**src/rtl/shift_pkg.sv**
```systemverilog
// Shared encodings and defaults for the multicycle shift unit.
// Build with SHIFT_MULTISTEP_EN to allow 4-bit steps while the count is large.
package shift_pkg;
  localparam int WIDTH_DEF   = 32;
  localparam int SHAMT_W_DEF = 5;

  typedef enum logic [1:0] {
    OP_SLL  = 2'b00,
    OP_SRL  = 2'b01,
    OP_SRA  = 2'b10,
    OP_PASS = 2'b11
  } op_e;

  typedef enum logic [1:0] {
    ST_IDLE  = 2'b00,
    ST_SHIFT = 2'b01,
    ST_DONE  = 2'b10
  } state_e;
endpackage

```
**src/rtl/shift_step.sv**
```systemverilog
// Combinational single-step shifter: applies op to value by a small amount.
module shift_step
  import shift_pkg::*;
#(
  parameter int WIDTH = WIDTH_DEF
) (
  input  op_e              op,
  input  logic [WIDTH-1:0] value,
  input  logic [2:0]       amt,
  output logic [WIDTH-1:0] shifted
);
  always_comb begin
    shifted = value;
    case (op)
      OP_SLL:  shifted = value << amt;
      OP_SRL:  shifted = value >> amt;
      OP_SRA:  shifted = WIDTH'($signed(value) >>> amt);
      default: shifted = value;
    endcase
  end
endmodule

```
**src/rtl/seq_shift_unit.sv**
```systemverilog
// Iterative SLL/SRL/SRA unit with start/done handshake and held result.
// SHIFT_MULTISTEP_EN: shift by 4 per cycle while the remaining count is >= 4.
module seq_shift_unit
  import shift_pkg::*;
#(
  parameter int WIDTH   = WIDTH_DEF,
  parameter int SHAMT_W = SHAMT_W_DEF
) (
  input  logic               clk,
  input  logic               reset,
  input  logic               start,
  input  logic [1:0]         op,
  input  logic [WIDTH-1:0]   data_in,
  input  logic [SHAMT_W-1:0] shamt,
  output logic               busy,
  output logic               done,
  output logic [WIDTH-1:0]   result
);
  state_e             state_q, state_d;
  op_e                op_q;
  logic [SHAMT_W-1:0] cnt_q, cnt_nxt;
  logic [WIDTH-1:0]   result_q, shifted;
  logic [2:0]         step;

`ifdef SHIFT_MULTISTEP_EN
  assign step = (cnt_q >= SHAMT_W'(4)) ? 3'd4 : 3'd1;
`else
  assign step = 3'd1;
`endif

  assign cnt_nxt = cnt_q - SHAMT_W'(step);

  shift_step #(.WIDTH(WIDTH)) u_step (
    .op      (op_q),
    .value   (result_q),
    .amt     (step),
    .shifted (shifted)
  );

  always_comb begin
    state_d = state_q;
    case (state_q)
      ST_IDLE:
        if (start)
          state_d = (shamt == '0 || op_e'(op) == OP_PASS) ? ST_DONE : ST_SHIFT;
      ST_SHIFT:
        if (cnt_nxt == '0) state_d = ST_DONE;
      ST_DONE:  state_d = ST_IDLE;
      default:  state_d = ST_IDLE;
    endcase
  end

  always_ff @(posedge clk) begin
    if (reset) begin
      state_q  <= ST_IDLE;
      op_q     <= OP_SLL;
      cnt_q    <= '0;
      result_q <= '0;
    end else begin
      state_q <= state_d;
      case (state_q)
        ST_IDLE:
          if (start) begin
            result_q <= data_in;
            cnt_q    <= shamt;
            op_q     <= op_e'(op);
          end
        ST_SHIFT: begin
          result_q <= shifted;
          cnt_q    <= cnt_nxt;
        end
        default: ;
      endcase
    end
  end

  assign busy   = (state_q != ST_IDLE);
  assign done   = (state_q == ST_DONE);
  assign result = result_q;
endmodule

```
**config.mk**
```make
export PLATFORM = asap7
export DESIGN_NAME = seq_shift_unit
export DESIGN_NICKNAME = d
export VERILOG_FILES = /design/src/rtl/shift_pkg.sv /design/src/rtl/shift_step.sv /design/src/rtl/seq_shift_unit.sv
export SDC_FILE = /design/constraint.sdc
export NUM_CORES = 1
export LEC_CHECK = 0
export BUFFER_PORTS_ARGS = -buffer_cell BUFx2_ASAP7_75t_R
export CAP_MARGIN = 5
export CORE_MARGIN = 0.75
export CORE_UTILIZATION = 48
export CORNER = BC
export DETAILED_ROUTE_END_ITERATION = 10
export PLACE_DENSITY_LB_ADDON = 0.12
export SYNTH_ARGS = -nofsm -noshare
export SYNTH_HDL_FRONTEND = slang
export SYNTH_HIERARCHICAL = 1
export SYNTH_MINIMUM_KEEP_SIZE = 0
export SYNTH_SLANG_ARGS = --single-unit
```
**constraint.sdc**
```tcl
# times in ps, capacitances in fF
create_clock -name clk -period 540 [get_ports clk]
set_input_delay 54 -clock clk [delete_from_list [all_inputs] [get_ports clk]]
set_output_delay 54 -clock clk [all_outputs]
set_load 1 [all_outputs]
```
### After elaboration in Yosys (flattened, before gate mapping)

Cells that the tools add are included.

| operators by class | value |
|---|---|
| shifts and indexed selects | 0 |
| equality and inequality tests | 10 |
| multiply operators | 0 |
| divide/modulo/power cells | 0 |
| bitwise operators | 0 |
| reduce and logical (&&, ||, !) cells | 12 |
| mux-type cells | 9 |
| add/sub/neg operators | 1 |
| $lt $le $gt $ge | 0 |

Operator list:

| operator | count |
|---|---|
| 32-bit case mux with 3 select lines | 1 |
| 32-bit case mux with 2 select lines | 1 |
| 32-bit two-way mux | 1 |
| 5-bit logical NOT | 2 |
| 5-bit case mux with 2 select lines | 1 |
| 2-bit == test (second input constant) | 3 |
| 2-bit two-way mux | 3 |
| 2-bit != test (second input constant) | 3 |
| 2-bit AND reduction | 3 |
| 5-bit two-way mux | 1 |
| 5-bit by 1-bit subtractor with 5-bit output (second input constant) | 1 |
| 2-bit by 1-bit == test with 1-bit output (second input constant) | 2 |
| 2-bit logical NOT | 2 |
| 4-bit by 1-bit != test with 1-bit output (second input constant) | 1 |
| 2-bit case mux with 2 select lines | 1 |
| 4-bit AND reduction | 1 |
| 2-bit nonzero test | 2 |
| 3-bit by 1-bit != test with 1-bit output (second input constant) | 1 |
| 3-bit AND reduction | 1 |
| 1-bit logical OR | 1 |

| word-level totals | value |
|---|---|
| latch bits | 0 |
| memories | 0 |
| bits in registers | 41 |
| bits in read-only memories | 0 |
| output and inout bits | 34 |
| input bits | 42 |
| word-level logic and storage cells | 37 |
| RAM bits | 0 |

### Longest topological paths before layout

Gate-level depths: netlist of run 1.

| logic depth | value |
|---|---|
| depth after elaboration | 5 |
| depth in mapped cells | 11 |
| gate-level depth less buffers | 9 |

### Cells and area by module

Netlist of run 1, hierarchy kept.

By module, submodules not included:

| module | cells an instance | area each (µm²) | instances |
|---|---|---|---|
| shift_step | 451 | 45.723 | 1 |
| seq_shift_unit | 279 | 32.615 | 1 |

### Least setup slack after synthesis of run 1

No wires, ideal clock.

| path | value |
|---|---|
| path kind | register to register |
| start point | reg op_q[0] |
| end point | reg result_q[11] (netlist: result[11]) |
| path buffers | 3 |
| arrival | 217.0 ps |
| period minus slack after synthesis | 232.2 ps |
| cell stages (with the launch flop) | 12 |
| path slack | 307.8 ps |
| required time | 524.8 ps |
| cells stage by stage | DFFHQNx1 INVx1 BUFx4f AND2x2 BUFx2 OR2x2 BUFx2 AO21x1 NAND2x1 AND3x1 AO21x1 OA211x2 |

| between the ends | value |
|---|---|
| cells in the longest elaborated chain, start to end | 3 |

RTL lines:

| item | RTL line | source |
|---|---|---|
| from (decl) | seq_shift_unit.sv:20 | `op_e op_q;` |
| from (signal assigned) | seq_shift_unit.sv:66 | `op_q <= op_e'(op);` |
| 2-bit == test (tied with other cells) | shift_step.sv:14 | `case (op)` |
| 32-bit case mux with 3 select lines * | shift_step.sv:14 |  |
| named net shifted[11] | seq_shift_unit.sv:22 | `logic [WIDTH-1:0] result_q, shifted;` |
| 32-bit case mux with 2 select lines * | seq_shift_unit.sv:61 | `case (state_q)` |
| to (signal assigned) | seq_shift_unit.sv:64 | `result_q <= data_in;` |
| to (signal assigned) | seq_shift_unit.sv:69 | `result_q <= shifted;` |
| to (decl) | seq_shift_unit.sv:22 |  |

Mark *: on every way through the listed nets, which the timed path passes. The rest lies on a longest branch.
A chain may end at the register's enable or synchronous reset.

### Final worst setup path of run 1

| path | value |
|---|---|
| start point | reg op_q[1] |
| end point | reg result_q[8] (netlist: result[8]) |

The elaborated chain is that of the path after synthesis.

==> results of run 1 <==
[registers in the layout, indices dropped and copies added (netlist names)]
signal   count
state_q      2
result      32
cnt_q        5
op_q         2
[logic make-up (layout without fill, tap and decap cells)]
logic type             count (synthesis)  count (layout)
DFF                                   41              41
and+or+nand+nor                      206             206
buffers and inverters                144             160
AOI/OAI and AO/OA                    337             337
other                                  2               8
[path summary, 6_finish.rpt]
check           start    endpoint  slack [ps]  depth (start not counted)
max           op_q[1]   result[8]         193                          9
min             reset  state_q[0]          17                          2
min reg2reg  cnt_q[1]    cnt_q[1]          47                          1
max reg2reg   op_q[1]   result[8]         193                          9
[cell type report]
type / instances / area, um^2
multi-input combinational: 543 / 56.9
clock buffer: 5 / 0.510
fill: 953 / 80.0
timing repair buffer: 78 / 5.73
tie: 8 / 0.350
clock inverter: 3 / 0.262
tap: 94 / 2.74
inverter: 74 / 3.30
sequential: 41 / 12.0
[routing by layer]
metal / vias up / share of wire [%] / GRT usage [%]
M7: - / 0 / 0
M6: 0 / 0 / 0
M5: 0 / 2.0 / 2.17
M4: 64 / 11 / 2.59
M3: 601 / 48 / 25.4
M2: 3993 / 39 / 31.1
M1: 2726 / - / -
[Yosys cell counts (2+ instances only)]
| library cell | number | area (um^2) |
|---|---|---|
| AO21x2 | 2 | 0.204 |
| NAND2x1 | 75 | 6.56 |
| AOI21x1 | 11 | 1.28 |
| AOI211x1 | 8 | 1.40 |
| OR2x2 | 19 | 1.66 |
| AO22x1 | 2 | 0.262 |
| BUFx6f | 5 | 0.729 |
| AO21x1 | 91 | 7.96 |
| AO32x1 | 14 | 1.63 |
| AO222x2 | 10 | 1.75 |
| OA21x2 | 36 | 3.67 |
| AND3x1 | 41 | 3.59 |
| OA211x2 | 109 | 12.7 |
| NOR2x1 | 12 | 1.05 |
| OR3x1 | 25 | 2.19 |
| AO221x1 | 11 | 1.60 |
| OAI21x1 | 24 | 2.80 |
| AND2x2 | 25 | 2.19 |
| BUFx2 | 50 | 3.65 |
| BUFx4f | 3 | 0.350 |
| BUFx12f | 2 | 0.525 |
| INVx1 | 72 | 3.15 |
| OAI22x1 | 8 | 1.17 |
| OA222x2 | 7 | 1.22 |
| BUFx3 | 10 | 0.875 |
| NOR2x2 | 2 | 0.292 |
| AND4x1 | 3 | 0.306 |
| DFFHQNx1 | 41 | 12.0 |
[worst max-delay path, stage by stage (launching register included)]
cell and delay (ps):
DFFHQNx1 37, INVx1 62, NOR3x1 81, NAND2x1 39, NOR2x1 14, AO221x1 24, OR4x1 24, AND3x1 13
AO21x1 15, OA211x2 22
[where the power goes]
part | switching [mW] | total, mW | internal (mW)
Clock | 0.0479 | 0.0741 | 0.0262
Combinational | 0.199 | 0.372 | 0.173
Sequential | 0.0162 | 0.157 | 0.141
Total | 0.263 | 0.604 | 0.341
[through the flow]
step | utilization, % | hold WS [ps] | total power, mW | worst slack [ps]
after floorplan | - | 44.4 | 0.486 | 308
after global placement | 50.1 | 47.0 | 0.522 | 205
after detailed placement | 50.1 | 46.9 | 0.523 | 201
after CTS | 50.5 | 15.9 | 0.595 | 206
after global routing | 50.5 | 15.8 | 0.621 | 190
final | 50.5 | 16.9 | 0.604 | 193
==> results.md, run 1 <==
* Post-route non-filler standard cell count at 846
* Worst hold path class: in2reg
* Syn avg cell area at 0.107 um^2
* Routed M3 length at 1.06 mm
* Ant diodes at 0
* Post-Place Cells at 838
* Max-slew headroom at 31.0%
* WP data required at 584 ps
* Seq/Total Area, Yosys at 15.3%
* First-pass GRT wire length at 3.38 mm
* Core area at 162 um^2
* Actual slew at the worst max-slew pin at 221 ps
* Drt via density at 8.73
* # DRC at 0
* Post-CTS Hold Buffers at 0
* PD cells at 7390 mW/mm^2
* Row cnt at 47
* Asr flop ratio synth at 0%
* Nets at 793
* DR WL/cell at 2.62 um
* Most frequent cells in the layout: OA211x2, AO21x1, NAND2x1, BUFx2, INVx1
* Routed wl M4 at 254 um
* Chip width at 14.3 um
* Number of max-cap violations at 0
* Initial Util at 48.4%
* Crit Path Category: reg2reg
* Final setup skew at 3.48 ps
* Post-synthesis compound-gate area fraction at 49.1%
* Syn Inst Count at 730
* GRT Overall Usage at 12.7%
* Yosys reg bits at 41
* Maximum clock path buffer count at 2
* CTS tree: done
* Vias at 7,384
* Initial drt markers at 333
* Tcrit/Tclk final at 64.2%
* Clock Root Buffer: BUFx4
* CP Max Fanout at 25
* Synth-to-Final Area Change at 4.32%
* Post-CTS setup buffer count at 0
* Clock transition at path regs at 23 ps
* Outcome: complete, no violations
* Max Transition Viols Final at 0
* Fin Setup TNS at 0 ps
* Peak Freq at 2880 MHz
* # IOs at 76
* Post-synthesis simple-gate area fraction at 23.5%
* ANT nets after route at 0
* Gpl congestion at 0.585
* Setup crit start kind: flop
* Post-place instance area at 80.9 um^2
* DRT M2 WL at 853 um
* Tmin final at 347 ps
* Clock Latency Late Sink at 46 ps
* Hold Violations, Final at 0
* Largest family of logic cells by synthesized area: compound AO/OA/AOI/OAI gates
* WP data arrival at 390 ps
* Die area at 204 um^2
* Mapped Area at 78.3 um^2
* Final setup fails at 0
* Main synth FF type: DFFHQNx1
* Most common cell after layout, fill and taps aside: OA211x2
* Final HPWL DP at 1.54 mm
* Synth warnings at 33
* Die height at 14.3 um
* Post-route cell area at 81.7 um^2
* Adder-Cell Fraction of Synth Area at 0%
* CP endpoint kind: flop
* CTS buffer count at 5
* Resized cells post-CTS at 0
* CTS sink cnt at 41
* GR Overflow Total at 0
* Static Leak at 49.6 nW
* Routed WL at 2.21 mm
* IO Port Bufs at 75
* Largest net degree at the start of global routing at 109
* H-tree Lvls at 2
* Share of cells above drive strength 1 at 40.0%
* Vias in the first global route at 6,378
* Synth unique cells at 40
* Unrepaired setup endpoints after global routing: false
* Max VDD drop at 1640 uV
* DR pass1 iterations at 4
* Xor/xnor cell area share of the yosys netlist at 0%
Power figures use the tool's default switching activity.
==> run 2: changes to the inputs <==
==> constraint.sdc (replaced) <==
# times in ps, capacitances in fF
create_clock -name clk -period 330 [get_ports clk]
set_input_delay 33 -clock clk [delete_from_list [all_inputs] [get_ports clk]]
set_output_delay 33 -clock clk [all_outputs]
set_load 1 [all_outputs]
==> results.md, run 2 (same netlist as run 1, synthesis figures left out) <==
* Outcome: complete, no violations (unchanged)
* Worst path cell trace: INVx1 > AND2x2 > NOR2x1 > AND2x2 > AO222x2 > AO21x1 > AND3x1 > AO21x1 > OA211x2 (was INVx1 > NOR3x1 > NAND2x1 > NOR2x1 > AO221x1 > OR4x1 > AND3x1 > AO21x1 > OA211x2)
* CTS sink cnt at 41 (unchanged)
* ANT nets after route at 0 (unchanged)
* Unrepaired setup endpoints after global routing: false (unchanged)
* Crit Path Category: reg2reg (unchanged)
* Peak Freq at 3600 MHz (was 2880 MHz)
* Hold Crit Start: reset (unchanged)
* Critical path's slowest cell: AND2x2 (was NOR3x1)
* Static Leak at 50.6 nW (was 49.6 nW)
* Maximum clock path buffer count at 2 (unchanged)
* Resized cells post-CTS at 0 (unchanged)
* Worst reg2reg path endpoint: result[28] (was result[8])
* Chip width at 14.3 um (unchanged)
* Power share of the clock group at 15.1% (was 12.3%)
* DR WL/cell at 2.62 um (about the same)
* H-tree Lvls at 2 (unchanged)
* PD cells at 12,400 mW/mm^2 (was 7390 mW/mm^2)
* FILL cells at 937 (was 953)
* Initial Util at 48.4% (unchanged)
* Total power at 1.03 mW (was 0.604 mW)
* Number of max-cap violations at 0 (unchanged)
* DR pass1 iterations at 4 (unchanged)
* Ant diodes at 0 (unchanged)
* Max-slew headroom at 45.8% (was 31.0%)
* First-pass GRT wire length at 3.36 mm (was 3.38 mm)
* Reg2reg path depth at 9 (unchanged)
* Tcrit/Tclk final at 84.2% (was 64.2%)
* Worst Hold Path EP: state_q[0] (unchanged)
* Setup ws final at 52.2 ps (was 193 ps)
* Gpl congestion at 0.593 (was 0.585)
* Final setup fails at 0 (unchanged)
* Max reg flops at 32 (unchanged)
* P_sw at 0.425 mW (was 0.263 mW)
* Die area at 204 um^2 (unchanged)
* Largest net degree at the start of global routing at 109 (unchanged)
* CP endpoint kind: flop (unchanged)
* # DRC at 0 (unchanged)
* Final HPWL DP at 1.55 mm (was 1.54 mm)
* # IOs at 76 (unchanged)
* Flop2flop setup slack at 52 ps (was 193 ps)
* Multi-input logic area at 56.9 um^2 (unchanged)
* Core area at 162 um^2 (unchanged)
* GR Overflow Total at 0 (unchanged)
* Switching fraction of total power at 41.4% (was 43.6%)
* Register area at 12.0 um^2 (unchanged)
* Hold path cells at 3 (was 2)
* Worst hold margin at 9.14 ps (was 16.9 ps)
* Post-Place Cells at 842 (was 838)
* Hold Violations, Final at 0 (unchanged)
* CTS tree: done (unchanged)
* Post-route non-filler standard cell count at 850 (was 846)
* Routed WL at 2.22 mm (was 2.21 mm)
* Most frequent cells in the layout: OA211x2, AO21x1, BUFx2 (was OA211x2, AO21x1, NAND2x1, BUFx2, INVx1)
* GRT Overall Usage at 12.7% (about the same)
* Max VDD drop at 2780 uV (was 1640 uV)
* Actual slew at the worst max-slew pin at 173 ps (was 221 ps)
* Synth-to-Final Area Change at 5.45% (was 4.32%)
* Nets at 798 (was 793)
* Vias at 7,375 (was 7,384)
* WP data arrival at 321 ps (was 390 ps)
* Final setup skew at 2.77 ps (was 3.48 ps)
* Reg2Reg Launch Point: op_q[1] (unchanged)
* Vias in the first global route at 6,352 (was 6,378)
* Cell Int Power at 0.601 mW (was 0.341 mW)
* Setup crit start kind: flop (unchanged)
* Share of cells above drive strength 1 at 40.3% (was 40.0%)
* Fin Setup TNS at 0 ps (unchanged)
* Max incr delay on CP at 44 ps (was 81 ps)
* Reg power frac at 24.9% (was 26.0%)
* Post-place instance area at 81.5 um^2 (was 80.9 um^2)
* Fin util at 51.1% (was 50.5%)
* Worst hold path class: in2reg (unchanged)
* CTS buffer count at 5 (unchanged)
* Row cnt at 47 (unchanged)
* Post-route cell area at 82.6 um^2 (was 81.7 um^2)
* IO Port Bufs at 75 (unchanged)
* Clock Latency Late Sink at 44 ps (was 46 ps)
* Most common cell after layout, fill and taps aside: OA211x2 (unchanged)
* Drt via density at 8.68 (was 8.73)
* Initial drt markers at 258 (was 333)
* CP Max Fanout at 21 (was 25)
* Max Transition Viols Final at 0 (unchanged)
* WP data required at 373 ps (was 584 ps)
* Clock Root Buffer: BUFx4 (unchanged)
* Comb pwr share at 60.0% (was 61.7%)
* Die height at 14.3 um (unchanged)
* Setup WS pre-CTS at 52.5 ps (was 201 ps)
* Clock transition at path regs at 21 ps (was 23 ps)
* Tmin final at 278 ps (was 347 ps)
run 2: changes by cell type in the layout (fill, tap and decap cells not counted):
cell | before | now
BUFx6f | 0 | 3
BUFx24 | 0 | 1
BUFx3 | 3 | 4
BUFx4f | 0 | 1
INVx6 | 1 | 0
BUFx2 | 75 | 76
INVx3 | 2 | 0
run 2: how the worst max path moves through the flow:
stage,from,end,cells past startpoint
2_1_floorplan,op_q[0],result[11],11
3_3_place_gp,op_q[1],result[28],9
3_5_place_dp,op_q[1],result[28],9
4_1_cts,op_q[0],result[28],9
5_1_grt,op_q[1],result[28],9
6_report,op_q[1],result[28],9
run 2: worst max-delay path, delay by kind of cell, from the launching register on:
family,cells,cell delay [ps]
simple gates,4,126
compound gates,4,85
flops,1,37
buf+inv,1,23
run 2: power groups by stage:
stage                     clock network [mW]  registers, mW  logic, mW
after floorplan                            0          0.257      0.538
after global placement                     0          0.262      0.596
after detailed placement                   0          0.262      0.597
after CTS                              0.156          0.255      0.599
after global routing                   0.162          0.257      0.637
final                                  0.155          0.255      0.616
run 2: area by class of cell:
type | count | area share (%)
Multi-Input combinational cell | 543 | 68.8
Sequential cell | 41 | 14.5
Timing Repair Buffer | 83 | 7.66
Inverter | 74 | 3.99
Tap cell | 94 | 3.32
Clock buffer | 7 | 1.29
Tie cell | 8 | 0.424
run 2: layer usage:
metal  vias to the layer above  routed length, um  track usage, %
M3                         651               1080            25.4
M4                          61                255            2.53
M6                           0                  0               0
M2                        3928                831            30.6
M5                           0                 58            2.71
M1                        2735                  -               -
M7                           -                  0               0
run 2: what timing repair did:
action                     4_1_cts  5_1_grt
setup endpoints to repair        0        0
hold endpoints to repair         2        0
setup buffers                    0        0
hold buffers                     1        0
